File: src/rtl/aes_mc_pkg.sv
// Shared GF(2^8) helpers, mode encoding and lane-count legality for the
// MixColumns datapath.
package aes_mc_pkg;

    typedef enum logic {
        MC_FWD = 1'b0,
        MC_INV = 1'b1
    } mc_mode_e;

    // Bit n set means LANES = n is legal (1, 2, 4).
    localparam logic [4:0] MC_LANES_LEGAL = 5'b10110;

    function automatic bit lanes_legal(input int unsigned lanes);
        return (lanes <= 4) && MC_LANES_LEGAL[lanes];
    endfunction

    function automatic logic [7:0] xtime(input logic [7:0] a);
        return {a[6:0], 1'b0} ^ (a[7] ? 8'h1b : 8'h00);
    endfunction

    // Multiply by a 4-bit constant; covers every MixColumns coefficient.
    function automatic logic [7:0] gmul(input logic [7:0] a, input logic [3:0] b);
        logic [7:0] x2, x4, x8, r;
        x2 = xtime(a);
        x4 = xtime(x2);
        x8 = xtime(x4);
        r  = 8'h00;
        if (b[0]) r = r ^ a;
        if (b[1]) r = r ^ x2;
        if (b[2]) r = r ^ x4;
        if (b[3]) r = r ^ x8;
        return r;
    endfunction

endpackage

File: src/rtl/mixcolumn_word.sv
// Combinational MixColumns / InvMixColumns on one 32-bit column, with bypass.
module mixcolumn_word
    import aes_mc_pkg::*;
(
    input  logic [31:0] col,
    input  mc_mode_e    mode,
    input  logic        bypass,
    output logic [31:0] res
);

    logic [3:0] coef [4];
    logic [7:0] a    [4];
    logic [7:0] r    [4];

    // Row i uses the base coefficient row rotated right by i.
    always_comb begin
        if (mode == MC_INV) begin
            coef[0] = 4'he; coef[1] = 4'hb; coef[2] = 4'hd; coef[3] = 4'h9;
        end else begin
            coef[0] = 4'h2; coef[1] = 4'h3; coef[2] = 4'h1; coef[3] = 4'h1;
        end
        for (int j = 0; j < 4; j++) begin
            a[j] = col[8*j +: 8];
        end
        for (int i = 0; i < 4; i++) begin
            r[i] = 8'h00;
            for (int j = 0; j < 4; j++) begin
                r[i] = r[i] ^ gmul(a[j], coef[(j - i) & 3]);
            end
        end
        if (bypass) begin
            res = col;
        end else begin
            res = {r[3], r[2], r[1], r[0]};
        end
    end

endmodule

File: src/rtl/mixcolumn_stream.sv
// Streaming MixColumns: assembles a column from LANES-byte beats, transforms
// it and presents it through a one-deep registered output with handshake.
module mixcolumn_stream
    import aes_mc_pkg::*;
#(
    parameter int unsigned LANES  = 1,
    parameter bit          INV_EN = 1
) (
    input  logic               clk,
    input  logic               rst,
    input  logic               in_valid,
    output logic               in_ready,
    input  logic [8*LANES-1:0] in_data,
    input  logic               in_mode,
    input  logic               in_bypass,
    output logic               out_valid,
    input  logic               out_ready,
    output logic [31:0]        out_data,
    output logic [1:0]         out_col
);

    if (!lanes_legal(LANES)) begin : g_bad_lanes
        $error("mixcolumn_stream: LANES must be 1, 2 or 4");
    end

    localparam int unsigned BEATS = (LANES == 0) ? 4 : 4 / LANES;
    localparam int unsigned W     = 8 * LANES;

    logic [1:0]  beat_q;
    logic [31:0] col_q;
    mc_mode_e    mode_q;
    logic        bypass_q;
    logic        out_valid_q;
    logic [31:0] out_data_q;
    logic [1:0]  out_col_q;
    logic [1:0]  col_cnt_q;

    logic        is_first;
    logic        is_last;
    logic        accept;
    logic [31:0] col_next;
    mc_mode_e    mode_sel;
    logic        bypass_sel;
    logic [31:0] mix_res;

    // Handshake, byte insertion and first-beat mode/bypass selection.
    always_comb begin
        is_first = (beat_q == 2'd0);
        is_last  = (beat_q == 2'(BEATS - 1));
        in_ready = rst & (~is_last | ~out_valid_q | out_ready);
        accept   = in_valid & in_ready;
        col_next = col_q;
        col_next[int'(beat_q) * W +: W] = in_data;
        if (!INV_EN) begin
            mode_sel = MC_FWD;
        end else if (is_first) begin
            mode_sel = mc_mode_e'(in_mode);
        end else begin
            mode_sel = mode_q;
        end
        bypass_sel = is_first ? in_bypass : bypass_q;
    end

    mixcolumn_word u_word (
        .col    (col_next),
        .mode   (mode_sel),
        .bypass (bypass_sel),
        .res    (mix_res)
    );

    // Beat counter, column assembly and output register.
    always_ff @(posedge clk) begin
        if (!rst) begin
            beat_q      <= 2'd0;
            col_q       <= 32'h0;
            mode_q      <= MC_FWD;
            bypass_q    <= 1'b0;
            out_valid_q <= 1'b0;
            out_data_q  <= 32'h0;
            out_col_q   <= 2'd0;
            col_cnt_q   <= 2'd0;
        end else begin
            if (accept) begin
                col_q <= col_next;
                if (is_first) begin
                    mode_q   <= mode_sel;
                    bypass_q <= bypass_sel;
                end
                beat_q <= is_last ? 2'd0 : beat_q + 2'd1;
            end
            if (accept && is_last) begin
                out_data_q  <= mix_res;
                out_valid_q <= 1'b1;
                out_col_q   <= col_cnt_q;
                col_cnt_q   <= col_cnt_q + 2'd1;
            end else if (out_valid_q && out_ready) begin
                out_valid_q <= 1'b0;
            end
        end
    end

    assign out_valid = out_valid_q;
    assign out_data  = out_data_q;
    assign out_col   = out_col_q;

endmodule

File: config.mk
export PLATFORM = asap7
export DESIGN_NAME = mixcolumn_stream
export DESIGN_NICKNAME = d
export VERILOG_FILES = /design/src/rtl/aes_mc_pkg.sv /design/src/rtl/mixcolumn_word.sv /design/src/rtl/mixcolumn_stream.sv
export SDC_FILE = /design/constraint.sdc
export NUM_CORES = 1
export LEC_CHECK = 0
export BUFFER_PORTS_ARGS = -buffer_cell BUFx2_ASAP7_75t_R
export CAP_MARGIN = 20
export CORE_MARGIN = 2
export CORE_UTILIZATION = 40
export CORNER = TC
export DETAILED_ROUTE_END_ITERATION = 6
export SLEW_MARGIN = 20
export SYNTH_ARGS = -nofsm -noshare
export SYNTH_HDL_FRONTEND = slang
export SYNTH_SLANG_ARGS = --single-unit
export TNS_END_PERCENT = 10
File: constraint.sdc
# times in ps, capacitances in fF
create_clock -name clk -period 610 [get_ports clk]
set_input_delay 61 -clock clk [delete_from_list [all_inputs] [get_ports clk]]
set_output_delay 61 -clock clk [all_outputs]
set_load 2 [all_outputs]
# --- Yosys cells after proc, flatten, opt, wreduce, memory -nomap -nowiden ---
# Cells that the tools add are included.
op_classes:
  bitwise_logic: 78
  mux: 84
  n_eq_ne: 1
  n_reduce_logical: 5
  add_sub_neg: 3
  shift: 2
op_table:
  columns: ["operator", "n"]
  rows:
  - ["$xor 8x8->8", 71]
  - ["$mux 8", 64]
  - ["$mux 5", 12]
  - ["$neg 5->34", 1]
  - ["$shift 8x34->32 const A", 1]
  - ["$shiftx 8x34->32", 1]
  - ["$bwmux 32", 1]
  - ["$mux 32", 1]
  - ["$mux 16", 1]
  - ["$xor 8x5->8", 1]
  - ["$add 2x1->2 const B", 2]
  - ["$mux 1", 4]
  - ["$and 1x1->1", 2]
  - ["$eq 2x2->1 const B", 1]
  - ["$logic_and 1x1->1", 2]
  - ["$logic_not 2->1", 1]
  - ["$mux 2", 1]
  - ["$not 1->1", 2]
  - ["$or 1x1->1", 2]
  - ["$reduce_and 2->1", 1]
  - ["$reduce_bool 2->1", 1]
totals:
  register_bits: 73
  input_bits: 14

# --- Longest topological paths before layout ---
# Gate-level depths: netlist (run 1).
depth:
  ltp_word: 15
  mapped_depth: 14

# --- By module ---
# A second synthesis (run 1) with hierarchy kept.
hier_totals:
  hier_cells: 804
  hier_area_um2: 102.920
by_module_without_submodules:
  columns: ["module", "cells_per_inst", "seq_area_each_um2", "n_inst", "area_each_um2"]
  rows:
  - ["mixcolumn_word", 426, 0.000, 1, 55.433]
  - ["mixcolumn_stream", 378, 21.287, 1, 47.487]

# --- Least setup slack after synthesis (run 1) ---
# OpenSTA, ideal clock, no wires.
synth_timing:
  path_kind: "reg2reg"
  startpoint: "reg beat_q[0]"
  endpoint: "reg out_data_q[27], in the netlist out_data[27]"
  setup_slack_ps: 189.7
  stages_incl_launch_ff: 12
  t_arrival_ps: 400.1
  setup_time_ps: 20.1
  n_path_buf: 1
  synth_period_minus_slack_ps: 420.3
  path_cell_list: "DFFHQNx1 > INVx1 > BUFx3 > AND3x1 > AO21x1 > XOR2x2 > XNOR2x2 > AND2x2 > XNOR2x2 > XNOR2x2 > XNOR2x2 > OA211x2"
synth_between:
  elab_chain_cells: 15
  elab_cells_between_ends: 71
synth_lines:
  columns: ["item", "line_no", "source"]
  rows:
  - ["start, declared", "mixcolumn_stream.sv:29", "logic [1:0] beat_q;"]
  - ["start signal, assigned", "mixcolumn_stream.sv:89", "beat_q <= is_last ? 2'd0 : beat_q + 2'd1;"]
  - ["$neg 5->34", "mixcolumn_stream.sv:53", "col_next[int'(beat_q) * W +: W] = in_data;"]
  - ["$shiftx 8x34->32 / $shift 8x34->32 (equally long branches)", "mixcolumn_stream.sv:53", null]
  - ["$bwmux 32", "mixcolumn_stream.sv:53", null]
  - ["$mux 5", "aes_mc_pkg.sv:18", "return {a[6:0], 1'b0} ^ (a[7] ? 8'h1b : 8'h00);"]
  - ["$xor 8x8->8", "aes_mc_pkg.sv:18", null]
  - ["$xor 8x8->8", "aes_mc_pkg.sv:29", "if (b[1]) r = r ^ x2;"]
  - ["$mux 8", "aes_mc_pkg.sv:29", null]
  - ["$xor 8x8->8", "aes_mc_pkg.sv:30", "if (b[2]) r = r ^ x4;"]
  - ["$mux 8", "aes_mc_pkg.sv:30", null]
  - ["$xor 8x8->8", "aes_mc_pkg.sv:31", "if (b[3]) r = r ^ x8;"]
  - ["$mux 8", "aes_mc_pkg.sv:31", null]
  - ["$xor 8x8->8 (3 in a row)", "mixcolumn_word.sv:28", "r[i] = r[i] ^ gmul(a[j], coef[(j - i) & 3]);"]
  - ["$mux 32", "mixcolumn_word.sv:31", "if (bypass) begin"]
  - ["end signal, assigned", "mixcolumn_stream.sv:92", "out_data_q <= mix_res;"]
  - ["end, declared", "mixcolumn_stream.sv:34", "logic [31:0] out_data_q;"]
# Parallel ways exist; a longest one is shown, timed or not.
# A chain may end at the register's enable or synchronous reset.

# --- Worst setup path in the final report (run 1) ---
layout_timing:
  startpoint: "reg beat_q[1]"
  endpoint: "reg out_data_q[17], in the netlist out_data[17]"
# Same word-level chain as after synthesis.

==> impl_results.md, run 1 <==
- Clock buffers created by TritonCTS: 9
- Mapped Nets: around 900
- Global-route usage over all layers: 0.07439
- Static Leakage: roughly 100 nW
- Final worst slack: slightly above 90 ps
- Finished Core Util: 0.4286
- Die width: approximately 21 um
- Combinational group share of total power: 0.610
- Area enclosed by the die boundary: 433.1 um2
- Area of the core: ~280 um2
- DR vias: about 7700
- Outcome: complete, no violations
- Cell count after synthesis: 900
- Post-route DRC: 0
- Placement Cell Area: around 120 um2
- Final Setup Violations: 0
- Maximum operating frequency: 1933 MHz
- Switching share of power: 0.3281
- H-tree lvl count: 3
- Most used DFF post-synth: DFFHQNx1
- Register area share after synthesis: 0.1883
- Routed length on M2: around 1.2 mm
- Hold-fix buffers, CTS: 0
- Maximum number of buffers from clock root to sink: 2
- Final cell count without fillers: around 1000
- DRT iter0 DRCs: around 100
- Routed Antenna Nets: 0
- Vias in the first global route: between 6000 and 7000
- Total gr overflow: 0
- Number of antenna diodes: 0
- Area leader, netlist: XNOR2x2
- Row count: 61
- CTS tree: built
- Routed M3 length: between 1 and 1.5 mm
- List of most frequent post-synthesis cells: XNOR2x2, AO21x1, DFFHQNx1, INVx1, NAND2x1
- Critical path capture point type: register
- M4 WL: roughly 210 um
- Final Instance Area: between 100 and 150 um2
- Worst slack, placed: about 110 ps
- Nets: a little over 900
- Top-count cell post-synth: XNOR2x2
- Total number of clock tree sinks: 73
- Relative area change from synthesis to final layout: 4.514%
- Number of port buffers: 49
- Number of synthesized register bits: 73
- Yosys Warn Count: 1
- Worst path arrival time: 566 ps
- P_sw: ~0.23 mW
- Synth async-reset ratio: 0
- Post-synth cell types: 32
- Maximum fanout along the worst path: 21
- Worst Tran Pin Value: about 210 ps
- Number of hold violations in the final report: 0
- Reported max-cap violation count: 0
- Part of the cycle the worst path needs: 0.8481
- Clock Root Buffer: BUFx4
- Crit path required time: ~660 ps
- Hold Path Class: in2reg
- Type of the worst setup path: reg2reg
- Max-slew violation count: 0
- DRT Pass-1 Iters: 4
- Cell-internal power: 0.4656 mW
- Clock-pin slew of the registers on the worst-case setup and hold paths: between 20 and 30 ps
- # resized after CTS: 0
- Min cycle time layout: 517.4 ps
- Crit start category: register
- Portion of synthesized cell area occupied by the leading cell type: 0.2724
- Reg power frac: 0.222
- Wire length per cell after detailed routing: roughly 2.6 um
- First-pass GRT wire length: approximately 4 mm
- Post-CTS setup buffers: 0
- Clock latency on the worst-skew pair: between 60 and 70 ps
- Leading post-synthesis cells by cell area: XNOR2x2, DFFHQNx1, AO21x1
- IO Count: 50
- Post-route clock skew: 4.990 ps
- Unrepaired setup endpoints after global routing: false
- Post-detailed-placement half-perimeter wirelength: 2.092 mm
- Pin count of the biggest net entering global routing: 53
- Netlist area before placement: around 110 um2
- DRT Wirelength: roughly 2.7 mm
- Relative slew margins: 0.3485
- Number of placed cells counting well taps: just over 1000
- Setup TNS after final layout: 0 ps
- Effective utilization at floorplan: 0.4100
- Die span in y: 20.81 um
- Power per Cell Area: approximately 5900 nW/um2
- Via density per instance: 7.448
- Share of cells above drive strength 1: 0.5093
- Routability cong.: ~0.59
- Fraction of power consumed by the clock network: 0.168
- Synth Area per Inst: between 0.1 and 0.15 um2
- Worst ir drop on vdd: around 0.0013 V
layout by cell type, fill, tap and decap left out, drive strengths merged:
cell and n:
NAND3 6, AOI211 7, AND2 50, OR4 3, NAND2 56, AND4 1
AOI21 12, DFFHQN 73, OR2 22, AO31 1, INV 71, NOR2 22
BUF 79, OA21 33, OR3 17, AO22 1, AND3 43, AO21 94
OA211 42, OAI21 13, XOR2 45, AOI22 2, OAI22 2, AO32 10
XNOR2 202, AO221 6
path summary, 6_finish.rpt:
path,startpoint,to,slack (ps),cells after the start
setup / recovery,beat_q[1]$_SDFFE_PN0P_,out_data[17]$_SDFFE_PN0P_,93,10
hold / removal,out_ready,out_valid$_SDFFE_PN0P_,26,3
setup reg to reg,beat_q[1]$_SDFFE_PN0P_,out_data[17]$_SDFFE_PN0P_,93,10
hold reg to reg,out_data[23]$_SDFFE_PN0P_,out_data[23]$_SDFFE_PN0P_,59,1
sequential cells by signal (all words and copies together) (netlist names):
register,flops
out_col,2
out_valid,1
col_q,32
mode_q,1
beat_q,2
out_data,32
bypass_q,1
col_cnt_q,2
through the flow:
| step | power [mW] | hold WS, ps |
|---|---|---|
| floorplan | 0.5511 | 56.38 |
| global placement | 0.5818 | 58.20 |
| detailed placement | 0.5828 | 59.59 |
| CTS | 0.6956 | 23.73 |
| global route | 0.7153 | 22.80 |
| finish | 0.6931 | 25.57 |
critical path, stage by stage, from the launching register on:
cell,delay (ps)
DFFHQNx1,96
BUFx3,55
NAND2x1,71
AO21x1,55
XNOR2x2,48
XNOR2x2,33
XNOR2x1,23
XNOR2x2,39
XNOR2x1,20
OA211x2,32
AOI211x1,15
area by class of cell:
| type | instances | area [um2] |
|---|---|---|
| Fill cell | 1440 | 157.6 |
| Multi-Input combinational cell | 690 | 83.12 |
| Sequential cell | 73 | 21.29 |
| Timing Repair Buffer | 65 | 5.030 |
| Tap cell | 122 | 3.558 |
| Inverter | 71 | 3.120 |
| Clock buffer | 14 | 2.041 |
routing by layer:
metal | vias up | global-route usage | share of wire
M1 | 2952 | - | -
M2 | 4345 | 0.1861 | 0.44
M3 | 371 | 0.1447 | 0.47
M4 | 41 | 0.01736 | 0.077
M5 | 0 | 0.01203 | 0.017
M6 | 0 | 0 | 0
M7 | - | 0 | 0
kinds of logic after synthesis:
| logic type | share of synthesized area |
|---|---|
| xor+xnor | 0.3517 |
| compound gates | 0.2089 |
| simple gates | 0.1746 |
| buf+inv | 0.07648 |
| flops | 0.1883 |
power groups by stage:
stage	clock network [mW]	logic (mW)	registers [mW]
floorplan	0	0.393	0.158
global placement	0	0.422	0.160
detailed placement	0	0.423	0.159
CTS	0.119	0.424	0.153
global route	0.123	0.438	0.154
finish	0.117	0.423	0.154
Power figures use the tool's default switching activity.
==> inputs of run 2 (changes only) <==
clock period = 455 ps   (was 610 ps; I/O delays follow)
==> run 2 against run 1 <==
Compared with the run above: global-route usage about the same; first-iteration DRC count up 120%; clock power up 69%; design area up 2.9%.
==> impl_results.md, run 2 (synthesis results as in run 1) <==
- Fraction of power consumed by the clock network: 0.202
- Pin count of the biggest net entering global routing: 38
- DRT iter0 DRCs: 219
- Number of port buffers: 49
- First-pass GRT wire length: ~4.0 mm
- Area enclosed by the die boundary: 433.1 um2
- Routed Antenna Nets: 0
- RR Endpoint: out_data[3]$_SDFFE_PN0P_
- Commonest non-fill, non-tap cell in the layout: XNOR2x2
- Vias in the first global route: 6785
- Crit start category: register
- Worst Reg-to-Reg Cells: 10
- CP Capture Point: out_data[3]$_SDFFE_PN0P_
- Multi-input logic area: 83.24 um2
- Final Setup Violations: 0
- Final worst slack: approximately 6.5 ps
- Total power after layout: between 0.9 and 1 mW
- Reg2Reg Launch Point: beat_q[0]$_SDFFE_PN0P_
- Clock latency on the worst-skew pair: a little under 70 ps
- Post-route DRC: 0
- H-tree lvl count: 3
- Area of the core: about 280 um2
- Min cycle time layout: between 400 and 500 ps
- Number of antenna diodes: 0
- Critical path capture point type: register
- Clock Root Buffer: BUFx4
- Post-CTS setup buffers: 0
- Setup slack of the worst register-to-register path: 6 ps
- Post-detailed-placement half-perimeter wirelength: between 2 and 2.5 mm
- Hold Path Class: in2reg
- Cell-internal power: 0.6606 mW
- DR vias: ~7900
- Worst setup path startpoint: beat_q[0]$_SDFFE_PN0P_
- Type of the worst setup path: reg2reg
- Relative area change from synthesis to final layout: 7.558%
- Post-route clock skew: approximately 5.2 ps
- Worst slack, placed: roughly 2.6 ps
- Static Leakage: approximately 110 nW
- Total area of sequential cells: between 20 and 25 um2
- Number of hold violations in the final report: 0
- Max-slew violation count: 0
- Row count: 61
- Switching share of power: 0.3260
- Effective utilization at floorplan: 0.4100
- Die span in y: approximately 21 um
- Worst ir drop on vdd: between 0.002 and 0.0025 V
- Crit path required time: 509 ps
- Maximum operating frequency: about 2200 MHz
- Via density per instance: 7.402
- Power per Cell Area: about 8000 nW/um2
- Die width: ~21 um
- Final Instance Area: between 100 and 150 um2
- Global-route usage over all layers: 0.07470
- Total gr overflow: 0
- Top library cells by usage in the layout, fill and taps aside: XNOR2x2, AO21x1, DFFHQNx1
- Placement Cell Area: around 120 um2
- Part of the cycle the worst path needs: 0.9858
- Clock-pin slew of the registers on the worst-case setup and hold paths: 29 ps
- Worst path arrival time: between 500 and 600 ps
- Worst Tran Pin Value: about 120 ps
- Wire length per cell after detailed routing: 2.565 um
- Nets: around 950
- Total number of clock tree sinks: 73
- P_sw: 0.3196 mW
- DRT Pass-1 Iters: 4
- Unrepaired setup endpoints after global routing: true
- Finished Core Util: 0.4410
- Clock buffers created by TritonCTS: 9
- Outcome: complete, no violations
- Number of fill cells: 1420
- DRT Wirelength: 2.732 mm
- Share of cells above drive strength 1: 0.5270
- Combinational group share of total power: 0.589
- Routability cong.: slightly below 0.6
- Maximum number of buffers from clock root to sink: 2
- Reported max-cap violation count: 0
- CTS tree: built
- Relative slew margins: 0.6142
- IO Count: 50
- Maximum fanout along the worst path: 12
- Reg power frac: 0.209
-- run 2: how the worst min path moves through the flow --
| stage | depth (start not counted) | endpoint | from |
|---|---|---|---|
| after floorplan | 1 | out_data[17]$_SDFFE_PN0P_ | out_data[17]$_SDFFE_PN0P_ |
| after global placement | 1 | out_data[23]$_SDFFE_PN0P_ | out_data[23]$_SDFFE_PN0P_ |
| after detailed placement | 1 | out_data[23]$_SDFFE_PN0P_ | out_data[23]$_SDFFE_PN0P_ |
| after CTS | 3 | out_valid$_SDFFE_PN0P_ | out_ready |
| after global routing | 3 | out_valid$_SDFFE_PN0P_ | out_ready |
| final | 3 | out_valid$_SDFFE_PN0P_ | out_ready |
-- run 2: area by class of cell --
type                       count  share of cell area
timing repair buffer          93             0.06295
clock buffer                  14             0.02098
tap                          122             0.02926
multi-input combinational    690              0.6845
sequential                    73              0.1751
inverter                      71             0.02566
clock inverter                 2            0.001559
-- run 2: routing by layer --
metal	wire (um)	vias up	GRT usage
M6	0	0	0
M3	1288	402	0.1463
M1	-	3010	-
M4	223	41	0.02067
M7	0	-	0
M2	1176	4428	0.1819
M5	43	2	0.01296
-- run 2: stage by stage --
stage / TNS (ps) / instances / hold WS, ps
2_1_floorplan: 0 / 900 / 56.38
3_3_place_gp: 0 / 1049 / 58.66
3_5_place_dp: 0 / 1049 / 59.81
4_1_cts: 0 / 1065 / 5.943
5_1_grt: -5.128 / 1065 / 4.306
6_report: 0 / 1065 / 7.045
-- run 2: power groups by stage --
stage / combinational (mW) / clock [mW] / sequential [mW]
global route: 0.598 / 0.205 / 0.205
floorplan: 0.527 / 0 / 0.212
CTS: 0.578 / 0.199 / 0.205
finish: 0.578 / 0.198 / 0.205
detailed placement: 0.577 / 0 / 0.213
global placement: 0.576 / 0 / 0.213
-- run 2: critical path: stages (launching register included) --
cell	delay, ps
DFFHQNx1	74
INVx1	58
OA21x2	49
OR2x2	47
XNOR2x2	45
AND2x2	23
XNOR2x2	31
XNOR2x2	31
XNOR2x2	36
NAND2x1	10
AO32x1	27
-- run 2: timing repair --
item | in CTS | in global routing
hold buffers | 0 | 0
resized for setup | 0 | 2
endpoints found under the setup margin | 0 | 5
==> inputs of run 3 (changes only) <==
PLACE_DENSITY = 0.62   (was default)
==> run 3 against run 2 <==
Compared with the run above: clock power decreased by 20%; flip-flop and latch count unchanged; sequential power barely moved; combinational power is essentially flat; sequential share of layout area is essentially flat; fmax is 0.20% higher; worst setup slack better by 0.87 ps; via count down 0.37%; final cell count rose by 0.38%; design area is essentially flat; power decreased by 4.0%; critical path type unchanged; critical endpoint is now out_data[21]$_SDFFE_PN0P_; largest cell class unchanged.
==> impl_results.md, run 3 (synthesis results as in run 1) <==
- Clock latency on the worst-skew pair: between 60 and 70 ps
- Reg2Reg Launch Point: beat_q[0]$_SDFFE_PN0P_
- Power per Cell Area: approximately 7700 nW/um2
- Worst ir drop on vdd: between 0.002 and 0.003 V
- Global-route usage over all layers: 0.07447
- CTS tree: built
- Reported max-cap violation count: 0
- Hold-fix buffers, CTS: 0
- Unrepaired setup endpoints after global routing: true
- Worst hold path endpoint: out_valid$_SDFFE_PN0P_
- Total power after layout: between 0.9 and 1 mW
- DRT Wirelength: ~2.7 mm
- Critical path capture point type: register
- Maximum number of buffers from clock root to sink: 2
- Post-detailed-placement half-perimeter wirelength: between 2 and 2.5 mm
- Cell depth of the worst hold path: 3
- DRT iter0 DRCs: 180
- Worst path arrival time: ~510 ps
- Area enclosed by the die boundary: between 400 and 500 um2
- Number of hold violations in the final report: 0
- Min-Delay Startpoint: out_ready
- Nets: around 960
- Total gr overflow: 0
- Worst Reg-to-Reg Cells: 11
- Top library cells by usage in the layout, fill and taps aside: XNOR2x2, AO21x1, DFFHQNx1
- Clock buffers created by TritonCTS: 9
- DR vias: around 7900
- Routability cong.: roughly 0.60
- Outcome: complete, no violations
- Total number of clock tree sinks: 73
- Routed Antenna Nets: 0
- Clock-pin slew of the registers on the worst-case setup and hold paths: between 20 and 30 ps
- Multi-input logic area: approximately 83 um2
- Number of antenna diodes: 0
- Number of port buffers: around 50
- Wire length per cell after detailed routing: about 2.5 um
- Maximum fanout along the worst path: 13
- RR Endpoint: out_data[21]$_SDFFE_PN0P_
- Die span in y: between 20 and 25 um
- Final Setup Violations: 0
- Max-slew violation count: 0
- Die width: ~21 um
- Clock Root Buffer: BUFx4
- H-tree lvl count: 3
- Maximum operating frequency: about 2200 MHz
- DRT Pass-1 Iters: 3
- Share of cells above drive strength 1: 0.5269
- IO Count: 50
- Pin count of the biggest net entering global routing: 37
- Min cycle time layout: between 400 and 500 ps
- First-pass GRT wire length: ~4.0 mm
- Effective utilization at floorplan: 0.4100
- Total area of sequential cells: ~21 um2
- Worst slack, placed: roughly 9 ps
- Worst Tran Pin Value: about 120 ps
- Number of fill cells: between 1000 and 1500
- Type of the worst setup path: reg2reg
- Part of the cycle the worst path needs: 0.9838
- Row count: approximately 60
- Final worst slack: ~7.4 ps
- Static Leakage: ~110 nW
- Commonest non-fill, non-tap cell in the layout: XNOR2x2
- Area of the core: 275.7 um2
- Post-route clock skew: between 5 and 6 ps
- Hold Path Class: in2reg
- Relative area change from synthesis to final layout: 7.545%
- Via density per instance: 7.347
- Crit path required time: about 520 ps
- Crit start category: register
- Setup slack of the worst register-to-register path: about 7.4 ps
- Relative slew margins: 0.6391
- Vias in the first global route: a little under 7000
- Post-route DRC: 0
run 3: cell types whose count changed in the layout (fill, tap and decap cells not counted), moves of 2 or more:
| cell | delta |
|---|---|
| NAND2x1 | +2 |
| BUFx24 | -2 |
| BUFx6f | +4 |
| NAND2x2 | -2 |
run 3: area by class of cell:
type,instances,area share
Clock buffer,13,0.01511
Clock inverter,2,0.001559
Inverter,71,0.02566
Multi-Input combinational cell,690,0.6849
Sequential cell,73,0.1751
Tap cell,122,0.02926
Timing Repair Buffer,98,0.06847
run 3: metal layers:
layer / GRT usage / routed length [um] / up-vias
M7: 0 / 0 / -
M6: 0 / 1 / 0
M5: 0.01101 / 41 / 2
M4: 0.02408 / 275 / 42
M3: 0.1415 / 1238 / 422
M2: 0.1850 / 1145 / 4368
M1: - / - / 3020
run 3: worst max-delay path by stage:
stage / startpoint / to
global route: beat_q[0]$_SDFFE_PN0P_ / out_data[14]$_SDFFE_PN0P_
global placement: beat_q[0]$_SDFFE_PN0P_ / out_data[20]$_SDFFE_PN0P_
finish: beat_q[0]$_SDFFE_PN0P_ / out_data[21]$_SDFFE_PN0P_
CTS: beat_q[0]$_SDFFE_PN0P_ / out_data[9]$_SDFFE_PN0P_
floorplan: beat_q[0]$_SDFFE_PN0P_ / out_data[27]$_SDFFE_PN0P_
detailed placement: beat_q[0]$_SDFFE_PN0P_ / out_data[20]$_SDFFE_PN0P_
run 3: repair_timing:
action / CTS / global route
gates resized for setup: 0 / 2
setup buffers: 0 / 2
hold endpoints to repair: 0 / 0
endpoints found under the setup margin: 0 / 8
run 3: power breakdown:
group / switching (mW) / internal, mW / total [mW]
sequential: 0.00726 / 0.197 / 0.205
combinational: 0.230 / 0.348 / 0.578
clock: 0.0782 / 0.0804 / 0.159
total: 0.316 / 0.626 / 0.942
run 3: stage by stage:
stage                     hold slack [ps]  utilization  instance area, um2  setup TNS, ps  std cells
after floorplan                     56.38            -               113.1              0        900
after global placement              58.11       0.4325               119.2              0       1052
after detailed placement            58.12       0.4325               119.2              0       1052
after CTS                           5.330       0.4398               121.3              0       1067
after global routing                2.721       0.4410               121.6         -1.883       1069
final                               7.219       0.4410               121.6              0       1069
run 3: worst max-delay path, stage by stage (launching register included):
cell and delay [ps]:
DFFHQNx1 72, NOR2x1 58, BUFx3 41, NOR2x1 11, AO21x1 32, XNOR2x2 49
XOR2x2 38, XNOR2x2 35, XNOR2x2 27, NAND2x1 17, XNOR2x2 39, OA21x2 23
